[src/rtl/alu_exec_unit.sv]
// Execution unit behind the ALU control decoder: single-cycle logic/arith/compare
// ops plus an iterative 32-cycle shift-add unsigned multiply with start/busy/done.
module alu_exec_unit (
  input  logic        clk,
  input  logic        rst_n,
  input  logic        start,
  input  logic [3:0]  alu_ctl,
  input  logic [31:0] a,
  input  logic [31:0] b,
  output logic        busy,
  output logic        done,
  output logic [31:0] result,
  output logic [31:0] hi,
  output logic        zero,
  output logic        ovf
);

  localparam int unsigned W  = 32;
  localparam int unsigned CW = 5;

  localparam logic [0:0] IDLE = 1'b0;
  localparam logic [0:0] MUL  = 1'b1;

  localparam logic [3:0] OP_AND   = 4'b0000;
  localparam logic [3:0] OP_OR    = 4'b0001;
  localparam logic [3:0] OP_ADD   = 4'b0010;
  localparam logic [3:0] OP_SUB   = 4'b0110;
  localparam logic [3:0] OP_SLT   = 4'b0111;
  localparam logic [3:0] OP_NOR   = 4'b1100;
  localparam logic [3:0] OP_MULTU = 4'b1000;

  logic [0:0]    state, state_n;
  logic [CW-1:0] cnt, cnt_n;
  logic [2*W-1:0] acc, acc_n;
  logic [W-1:0]  mcand, mcand_n;
  logic [W-1:0]  mplier, mplier_n;
  logic          busy_n, done_n, zero_n, ovf_n;
  logic [W-1:0]  result_n, hi_n;

  logic [W-1:0]   sum;
  logic [W:0]     diff33;
  logic [W-1:0]   op_res;
  logic           op_ovf;
  logic [W:0]     add33;
  logic [2*W-1:0] acc_step;

  assign sum    = a + b;
  // Sign-extended difference: bit 32 is the exact sign of a-b even on overflow.
  assign diff33 = {a[W-1], a} - {b[W-1], b};

  // Single-cycle operation result and overflow.
  always_comb begin
    op_res = '0;
    op_ovf = 1'b0;
    case (alu_ctl)
      OP_AND: op_res = a & b;
      OP_OR:  op_res = a | b;
      OP_NOR: op_res = ~(a | b);
      OP_ADD: begin
        op_res = sum;
        op_ovf = (a[W-1] == b[W-1]) && (sum[W-1] != a[W-1]);
      end
      OP_SUB: begin
        op_res = diff33[W-1:0];
        op_ovf = (a[W-1] != b[W-1]) && (diff33[W-1] != a[W-1]);
      end
      OP_SLT: op_res = W'(diff33[W]);
      default: op_res = '0;
    endcase
  end

  // One shift-add step: conditionally add multiplicand into upper word, shift right.
  assign add33    = {1'b0, acc[2*W-1:W]} + (mplier[cnt] ? {1'b0, mcand} : {(W+1){1'b0}});
  assign acc_step = {add33, acc[W-1:1]};

  // Next-state and output logic.
  always_comb begin
    state_n  = state;
    cnt_n    = cnt;
    acc_n    = acc;
    mcand_n  = mcand;
    mplier_n = mplier;
    busy_n   = busy;
    done_n   = 1'b0;
    result_n = result;
    hi_n     = hi;
    zero_n   = zero;
    ovf_n    = ovf;
    case (state)
      IDLE: begin
        if (start) begin
          if (alu_ctl == OP_MULTU) begin
            state_n  = MUL;
            busy_n   = 1'b1;
            mcand_n  = a;
            mplier_n = b;
            acc_n    = '0;
            cnt_n    = '0;
          end else begin
            done_n   = 1'b1;
            result_n = op_res;
            hi_n     = '0;
            zero_n   = (op_res == '0);
            ovf_n    = op_ovf;
          end
        end
      end
      MUL: begin
        acc_n = acc_step;
        cnt_n = cnt + CW'(1);
        if (cnt == CW'(W - 1)) begin
          state_n  = IDLE;
          busy_n   = 1'b0;
          done_n   = 1'b1;
          result_n = acc_step[W-1:0];
          hi_n     = acc_step[2*W-1:W];
          zero_n   = (acc_step[W-1:0] == '0);
          ovf_n    = 1'b0;
        end
      end
      default: state_n = IDLE;
    endcase
  end

  always_ff @(posedge clk or negedge rst_n) begin
    if (!rst_n) begin
      state  <= IDLE;
      cnt    <= '0;
      acc    <= '0;
      mcand  <= '0;
      mplier <= '0;
      busy   <= 1'b0;
      done   <= 1'b0;
      result <= '0;
      hi     <= '0;
      zero   <= 1'b0;
      ovf    <= 1'b0;
    end else begin
      state  <= state_n;
      cnt    <= cnt_n;
      acc    <= acc_n;
      mcand  <= mcand_n;
      mplier <= mplier_n;
      busy   <= busy_n;
      done   <= done_n;
      result <= result_n;
      hi     <= hi_n;
      zero   <= zero_n;
      ovf    <= ovf_n;
    end
  end

endmodule

[config.mk]
export PLATFORM = asap7
export DESIGN_NAME = alu_exec_unit
export DESIGN_NICKNAME = d
export VERILOG_FILES = /design/src/rtl/alu_exec_unit.sv
export SDC_FILE = /design/constraint.sdc
export NUM_CORES = 1
export LEC_CHECK = 0
export ABC_AREA = 1
export BUFFER_PORTS_ARGS = -buffer_cell BUFx4_ASAP7_75t_R
export CORE_AREA = 2 2 23.3 25.6
export CORNER = BC
export DETAILED_ROUTE_END_ITERATION = 10
export DIE_AREA = 0 0 25.3 27.6
export HOLD_SLACK_MARGIN = 2.0
export PLACE_DENSITY = 0.75
export SLEW_MARGIN = 20
export SYNTH_ARGS = -nofsm -noshare
export SYNTH_HDL_FRONTEND = slang
export SYNTH_SLANG_ARGS = --single-unit
[constraint.sdc]
# times in ps, capacitances in fF
create_clock -name clk -period 387 [get_ports clk]
set_input_delay 38.7 -clock clk [delete_from_list [all_inputs] [get_ports clk]]
set_output_delay 38.7 -clock clk [all_outputs]
set_load 10 [all_outputs]
==> results of run 1 <==
==> cells in the final DEF, fill, tap and decap left out, drive strengths merged, types with 7 or more instances in the layout <==
cell type	n
INV	409
BUF	286
NOR2	281
AO21	256
DFFASRHQN	201
TIEHI	201
NAND2	188
AND2	180
AOI21	164
OAI21	150
AND3	92
XOR2	72
OA21	32
AO22	32
OR2	29
OA22	26
MAJ	17
AOI221	16
NAND3	16
AOI22	10
AO221	10
OA211	9
XNOR2	7
OR3	7
==> synth_stat cells, types with 17 or more instances <==
library cell / instances / share of area
INVx1: 401 / 0.065
NOR2x1: 270 / 0.087
AO21x1: 256 / 0.083
DFFASRHQNx1: 201 / 0.28
NAND2x1: 180 / 0.058
AND2x2: 178 / 0.058
AOI21x1: 164 / 0.071
OAI21x1: 150 / 0.065
AND3x1: 90 / 0.029
XOR2x2: 72 / 0.043
BUFx2: 70 / 0.019
AO22x1: 32 / 0.016
OA21x2: 32 / 0.012
OR2x2: 29 / 0.0094
OA22x2: 26 / 0.014
MAJx2: 17 / 0.0082
==> stage by stage <==
step | setup slack [ps] | cells | setup TNS [ps] | hold slack [ps] | total power [uW]
after floorplan | -5.12 | 2519 | -11.4 | 21.8 | 3730
after global placement | -11.0 | 2829 | -96.6 | 38.2 | 4260
after detailed placement | -14.9 | 2829 | -247 | 38.2 | 4300
after CTS | -9.99 | 2886 | -140 | 2.01 | 4980
after global routing | -22.9 | 2903 | -686 | 3.20 | 5210
final | -10.4 | 2903 | -209 | 4.57 | 5060
==> layer usage <==
layer	vias up	share of wire
M1	8121	-
M2	11800	0.32
M3	1352	0.53
M4	185	0.11
M5	8	0.040
M6	2	0
M7	-	0
==> sequential cells by signal, summed over array words and instances, names as in the netlist <==
register  count
done          1
acc          63
mplier       32
busy          1
mcand        32
ovf           1
zero          1
cnt           5
result       32
state         1
hi           32
==> worst min path at each step <==
stage	from	endpoint	slack [ps]	cells past startpoint
2_1_floorplan	rst_n	acc[10]	22	0
3_3_place_gp	acc[52]	acc[52]	38	1
3_5_place_dp	acc[55]	acc[55]	38	1
4_1_cts	b[2]	mplier[2]	2	3
5_1_grt	b[20]	mplier[20]	3	3
6_report	b[22]	mplier[22]	5	3
==> worst max-delay path: stages (launching register included) <==
cell and delay (ps):
DFFASRHQNx1 48, BUFx6f 23, BUFx6f 17, NAND2x2 7, AOI21x1 9, OAI21x1 12, AOI21x1 10, OAI21x1 28
NAND2x2 21, NAND2x2 17, INVx2 8, FAx1 20, INVx1 12, NAND3x1 21, OAI21x1 12, NAND2x1 14
NAND2x1 10, NAND2x1 13, NAND2x1 12, AOI21x1 17, OR2x2 21, NAND2x2 8, AOI21x1 9
==> timing repair <==
action                                  CTS  global route
endpoints found under the hold margin    48             0
pin swaps                                27            30
endpoints found under the setup margin   44            48
gates cloned                              1             0
hold buffers                             24             0
resized for setup                        28            24
setup buffers                            11            17
==> power breakdown <==
part	total, uW	internal, uW	leakage (uW)	switching [uW]
logic	3220	1290	0.150	1920
clock network	594	299	0.00439	295
registers	1240	1070	0.0224	177
total	5060	2660	0.176	2400
==> kinds of logic after synthesis <==
logic type / after synthesis / share of synthesized area
AOI/OAI and AO/OA: 719 / 0.294
xor gates and xnor gates: 79 / 0.0468
adders and majority gates: 20 / 0.0105
buffers and inverters: 486 / 0.0913
DFF: 201 / 0.281
other: 1 / 0.000162
and+or+nand+nor: 813 / 0.276
==> cell type report <==
class,instances,area (um^2)
clock inverter,5,1.15
timing repair buffer,270,26.1
fill,2697,181
multi-input combinational,1631,172
sequential,201,76.2
tap,172,5.02
tie,201,8.79
inverter,407,18.0
clock buffer,16,4.05
==> flow_summary_export.csv, run 1 <==
group,metric,value,unit
run_status,status,"finished, violations left",
run_status,failed_checks,"setup timing",
critical_path,crit_start,"cnt[0]",
critical_path,rrSetupSlack,-10,ps
power_and_ir_drop,power_density,16200,nW/um^2
route,drtIter0Drc,413,
placed_design,gp_routability_congestion,0.662,
timing,relSlewSlack,0.384,
die,core,493,um^2
synthesis,synthCells,2319,
global_route,grt_max_degree,70,
route,drc,0,
layout,area_growth,15.1,%
layout,fin_area,312,um^2
clock_tree,path_clk_slew,15,ps
power_and_ir_drop,vdd_drop_max,9900,uV
critical_path,endpoint_kind,"register",
timing,rsz0062_at_grt,"true",
timing,period_share,1.03,
route,finalWirelength,6.98,mm
timing,maxSlewViolCount,0,
clock_tree,clock_latency,64,ps
synthesis,syn_area,271,um^2
synthesis,ys_seq_elements,201,
global_route,overflow,0,
critical_path,critical_path_class,"register to register",
route,wl_per_cell,2.40,um
global_route,busiest_layer,"M3",
die,placement_rows,86,
global_route,grt_pass1_vias,19400,
power_and_ir_drop,p_leak,0.176,uW
clock_tree,cts_made_buffers,13,
global_route,grt_pass1_wl,10.5,mm
layout,diodes,0,
synthesis,synthFlopType,"DFFASRHQNx1",
clock_tree,cts_buffer_depth,3,
global_route,m2_usage,0.243,
global_route,grtUsageTotal,0.117,
critical_path,worstPathRequired,435,ps
route,wl_m4,762,um
route,num_vias,21400,
synthesis,yosysUniqueCellTypes,44,
route,viasPerCell,7.38,
placed_design,buffer_ports.inserted,138,
route,ant_nets,0,
layout,drive_gt1_frac,0.271,
route,drt_pass1_iterations,4,
synthesis,synth_area_per_cell,0.117,um^2
layout,nets,2799,
critical_path,crit_arrival,445,ps
clock_tree,clockRootBuffer,"BUFx8",
timing,fmax,2520,MHz
global_route,use_m4,0.0232,
critical_path,r2r-end,"hi[23]",
critical_path,r2r.worst_path.cells,22,
synthesis,ys_seq_area_frac,0.281,
critical_path,cp-start-kind,"register",
timing,fin_worst_skew,6.93,ps
hold_path,hp-class,"input pin to register",
job,timing.max_cap.violations,0,
route,m3_length,3.73,mm
placed_design,dpl-instance-area,300,um^2
critical_path,worst-path-max-fanout,15,
timing,tightest_slew,197,ps
global_route,use_m3,0.267,
synthesis,yosys_warnings,1,
placed_design,place_hpwl,5.77,mm
critical_path,cp-endpoint,"hi[23]",
timing,hold_violations,0,
timing,setup_violations,35,
clock_tree,numClockSinks,201,
die,dieArea,698,um^2
die,io_pins,139,
clock_tree,cts_tree,"built",
synthesis,postSynth.asyncResetShare,1.00,
layout,fin_util,0.633,
timing,setup_slack,-10.4,ps
die,die_h,27.6,um
critical_path,r2r_start,"cnt[0]",
timing,period_needed,397,ps
route,wl_m2,2.21,mm
die,die_width,25.3,um
clock_tree,htree_levels,1,
die,initial_core_util,0.550,
Note: power is estimated with default switching activity, not from simulation.
==> inputs of run 2 (changes only) <==
--- a/config.mk
+++ b/config.mk
@@ -12,6 +12,7 @@
 export DETAILED_ROUTE_END_ITERATION = 10
 export DIE_AREA = 0 0 25.3 27.6
 export HOLD_SLACK_MARGIN = 2.0
+export MAX_ROUTING_LAYER = M5
 export PLACE_DENSITY = 0.75
 export SLEW_MARGIN = 20
 export SYNTH_ARGS = -nofsm -noshare
==> flow_summary_export.csv, run 2 (synthesis results as in run 1) <==
group,metric,value,unit
run_status,status,"finished, violations left",
run_status,failed_checks,"setup timing",
die,core,493,um^2
critical_path,worst-path-max-fanout,8,
timing,tightest_slew,217,ps
critical_path,endpoint_kind,"register",
die,die_h,27.6,um
layout,nets,2787,
route,drt_pass1_iterations,5,
die,placement_rows,86,
global_route,use_m3,0.267,
power_and_ir_drop,p_leak,0.174,uW
global_route,overflow,0,
global_route,use_m4,0.0190,
clock_tree,clock_latency,65,ps
global_route,grtUsageTotal,0.152,
clock_tree,clockRootBuffer,"BUFx8",
timing,relSlewSlack,0.323,
die,die_width,25.3,um
clock_tree,cts_buffer_depth,3,
global_route,m2_usage,0.251,
timing,rsz0062_at_grt,"true",
timing,setup_violations,36,
timing,hold_violations,0,
route,num_vias,21300,
timing,maxSlewViolCount,0,
timing,period_needed,400,ps
route,wl_per_cell,2.42,um
global_route,grt_pass1_wl,10.5,mm
global_route,grt_max_degree,85,
timing,tns,-243,ps
placed_design,place_hpwl,5.78,mm
critical_path,crit_arrival,447,ps
layout,area_growth,14.1,%
route,finalWirelength,6.99,mm
global_route,busiest_layer,"M3",
layout,regMostFlops,"acc",
clock_tree,path_clk_slew,13,ps
timing,period_share,1.03,
clock_tree,cts_made_buffers,13,
placed_design,gp_routability_congestion,0.762,
route,drtIter0Drc,447,
timing,fmax,2500,MHz
critical_path,critical_path_class,"register to register",
power_and_ir_drop,p_total,5000,uW
layout,final_common_cell,"INVx1",
die,io_pins,139,
route,ant_nets,0,
timing,fin_worst_skew,7.89,ps
timing,setup_slack,-12.8,ps
clock_tree,cts_tree,"built",
hold_path,hp-class,"input pin to asynchronous set/reset pin",
timing,hold_slack,1.99,ps
power_and_ir_drop,power_density,16200,nW/um^2
critical_path,worstPathRequired,434,ps
layout,mostFrequentLayoutCells,"INVx1, NOR2x1, AO21x1, DFFASRHQNx1, TIEHIx1",
die,initial_core_util,0.550,
job,timing.max_cap.violations,0,
layout,drive_gt1_frac,0.261,
layout,largest_reg_flops,63,
global_route,grt_pass1_vias,19200,
die,dieArea,698,um^2
critical_path,cp-start-kind,"register",
power_and_ir_drop,vdd_drop_max,8640,uV
route,viasPerCell,7.37,
route,drc,0,
clock_tree,numClockSinks,201,
placed_design,buffer_ports.inserted,138,
clock_tree,htree_levels,1,
layout,diodes,0,
==> run 2: stage by stage <==
step / cells / setup slack (ps) / instance area, um^2 / util
after floorplan: 2519 / -5.12 / 280 / -
final: 2891 / -12.8 / 309 / 0.627
after global routing: 2891 / -25.9 / 309 / 0.627
after CTS: 2878 / -10.6 / 307 / 0.623
after detailed placement: 2830 / -15.5 / 300 / 0.608
after global placement: 2830 / -11.2 / 300 / 0.608
==> run 2: worst paths after layout <==
check,startpoint,end,slack [ps],cells after the start
min,rst_n,acc[43],2,3
min reg2reg,acc[52],acc[52],38,1
max,cnt[0],hi[23],-13,20
min in group clk,b[22],mplier[22],5,3
max in group asynchronous,rst_n,mplier[15],300,4
max reg2reg,cnt[0],hi[23],-13,20
==> run 2: final cells by class <==
type	instances	area (um^2)
clock buffer	16	4.16
clock inverter	5	0.685
fill	2791	184
inverter	407	18.0
multi-input combinational	1631	171
sequential	201	76.2
tap	172	5.02
tie	201	8.79
timing repair buffer	258	25.0
==> run 2: metal layers <==
layer	wire length, um	up-vias
M1	-	8095
M2	2270	11700
M3	3750	1312
M4	728	151
M5	233	0
M6	0	0
M7	0	-
==> run 2: repair_timing <==
item,4_1_cts,5_1_grt
pin swaps,8,22
setup endpoints to repair,41,47
endpoints found under the hold margin,26,0
setup buffers,5,12
gates cloned,1,0
gates resized for setup,6,18
hold buffers,21,0
==> run 2: report_power, final <==
part | switching [uW] | internal (uW)
Clock | 293 | 306
Sequential | 179 | 1070
Combinational | 1900 | 1260
Total | 2370 | 2640
==> run 2: worst max-delay path: stages, from the launching register on <==
cell         delay, ps
DFFASRHQNx1         49
BUFx6f              21
BUFx6f              17
AND2x4              15
AOI211x1            12
NOR2x1              11
NOR2x1              10
OAI21x1             20
NAND2x2             29
BUFx6f              22
NAND2x1             11
XOR2x2              28
AO21x1              25
INVx1               12
OAI21x1             10
AOI21x1             13
NAND2x1             14
AOI21x1             17
OR2x2               20
NAND2x2              8
AOI21x1              9
==> inputs of run 3 (changes only) <==
--- a/config.mk
+++ b/config.mk
@@ -7,13 +7,13 @@
 export LEC_CHECK = 0
 export ABC_AREA = 1
 export BUFFER_PORTS_ARGS = -buffer_cell BUFx4_ASAP7_75t_R
-export CORE_AREA = 2 2 23.3 25.6
+export CORE_AREA = 2 2 23.1 25.4
 export CORNER = BC
 export DETAILED_ROUTE_END_ITERATION = 10
-export DIE_AREA = 0 0 25.3 27.6
+export DIE_AREA = 0 0 25.1 27.4
 export HOLD_SLACK_MARGIN = 2.0
 export MAX_ROUTING_LAYER = M5
-export PLACE_DENSITY = 0.75
+export PLACE_DENSITY = 0.76
 export SLEW_MARGIN = 20
 export SYNTH_ARGS = -nofsm -noshare
 export SYNTH_HDL_FRONTEND = slang
==> flow_summary_export.csv, run 3 (synthesis results as in run 1) <==
group,metric,value,unit
die,placement_rows,86,
critical_path,critical_path_class,"register to register",
clock_tree,cts_buffer_depth,3,
route,top_layer_used,"M5",
layout,drive_gt1_frac,0.260,
placed_design,gp_routability_congestion,0.734,
placed_design,dp.cells,2823,
layout,mostFrequentLayoutCells,"INVx1, NOR2x1, AO21x1, DFFASRHQNx1, TIEHIx1",
timing,hold_violations,0,
timing,rsz0062_at_grt,"true",
critical_path,rrSetupSlack,-0.8,ps
clock_tree,cts_tree,"built",
route,m3_length,3.71,mm
timing,period_share,1.00,
critical_path,cp-start-kind,"register",
timing,fin_worst_skew,7.11,ps
job,timing.max_cap.violations,0,
clock_tree,clockRootBuffer,"BUFx8",
layout,largest_reg_flops,63,
layout,diodes,0,
route,drtIter0Drc,368,
global_route,overflow,0,
timing,setup_violations,4,
layout,final_cells,2885,
route,wl_m4,774,um
route,num_vias,21200,
die,dieArea,688,um^2
clock_tree,clock_latency,64,ps
layout,final_common_cell,"INVx1",
timing,period_needed,388,ps
timing,tightest_slew,157,ps
timing,maxSlewViolCount,0,
timing,fmax,2580,MHz
global_route,grtUsageTotal,0.155,
clock_tree,numClockSinks,201,
layout,regMostFlops,"acc",
critical_path,worstPathRequired,435,ps
route,ant_nets,0,
layout,area_growth,14.1,%
global_route,grt_pass1_vias,19200,
clock_tree,path_clk_slew,14,ps
timing,setup_slack,-0.798,ps
layout,fin_util,0.633,
global_route,grt_pass1_wl,10.5,mm
route,drc,0,
clock_tree,htree_levels,1,
placed_design,buffer_ports.inserted,138,
route,finalWirelength,7.01,mm
global_route,grt_max_degree,94,
route,wl_m2,2.23,mm
layout,nets,2781,
die,core,488,um^2
die,initial_core_util,0.555,
placed_design,pre_cts_slack,-9.81,ps
route,drt_pass1_iterations,5,
power_and_ir_drop,power_density,16100,nW/um^2
die,io_pins,139,
placed_design,place_hpwl,5.83,mm
route,viasPerCell,7.34,
run_status,failed_checks,"setup timing",
die,die_h,27.4,um
critical_path,endpoint_kind,"register",
clock_tree,cts_made_buffers,13,
timing,relSlewSlack,0.510,
power_and_ir_drop,vdd_drop_max,9740,uV
run_status,status,"finished, violations left",
power_and_ir_drop,p_leak,0.174,uW
die,die_width,25.1,um
critical_path,crit_arrival,436,ps
timing,tns,-2.65,ps
hold_path,hp-class,"input pin to asynchronous set/reset pin",
route,wl_per_cell,2.43,um
layout,fill_cells,2771,
critical_path,worst-path-max-fanout,5,
## run 3: changes by cell type in the layout (fill, tap and decap cells not counted), sizes merged
cell | before | now
BUF | 274 | 269
CKINVDC | 1 | 0
## run 3: metrics by stage
stage	hold slack, ps	total power, uW	area, um^2
floorplan	21.8	3730	280
detailed placement	38.1	4270	299
CTS	2.17	4910	307
global route	2.38	5130	309
global placement	38.0	4240	299
finish	0.172	4970	309
## run 3: layout make-up
class                           instances  area [um^2]  area share
Multi-Input combinational cell       1631          171       0.555
Sequential cell                       201         76.2       0.247
Timing Repair Buffer                  252         24.8      0.0803
Inverter                              407         18.0      0.0584
Tie cell                              201         8.79      0.0285
Tap cell                              172         5.02      0.0162
Clock buffer                           17         4.29      0.0139
Clock inverter                          4        0.379     0.00123
## run 3: timing repair
| action | in CTS | in global routing |
|---|---|---|
| pin swaps | 21 | 24 |
| endpoints found under the hold margin | 48 | 0 |
| gates resized for setup | 8 | 22 |
| setup endpoints to repair | 39 | 45 |
| setup buffers | 7 | 10 |
| hold buffers | 24 | 0 |
## run 3: path summary, 6_finish.rpt
check / start / to / depth (start not counted)
max: cnt[0] / hi[29] / 20
min: rst_n / hi[29] / 2
max reg2reg: cnt[0] / hi[29] / 20
min reg2reg: acc[53] / acc[53] / 1
max in group asynchronous: rst_n / acc[8] / 3
min in group clk: a[20] / mcand[20] / 3
## run 3: power breakdown
group	internal (uW)	total [uW]	switching, uW
logic	1230	3120	1890
clock network	313	601	289
registers	1070	1250	179
total	2610	4970	2360
## run 3: layer usage
metal	up-vias	global-route usage
M2	11600	0.247
M1	8083	-
M4	184	0.0248
M6	0	-
M3	1320	0.268
M5	0	0.0323
M7	-	-
## run 3: critical path, cell delays in order, from the launching register on
cell         delay (ps)
DFFASRHQNx1          48
BUFx6f               21
BUFx3                15
OR2x2                16
AOI21x1               9
OAI21x1               9
AOI21x1              11
OAI21x1              19
BUFx3                25
AOI21x1              15
BUFx3                18
NAND2x1               9
AO21x1               23
NAND2x1              13
OAI21x1              12
OAI21x1              21
AOI21x1              21
OAI21x1              20
OR2x2                21
NAND2x2               8
AOI21x1               9
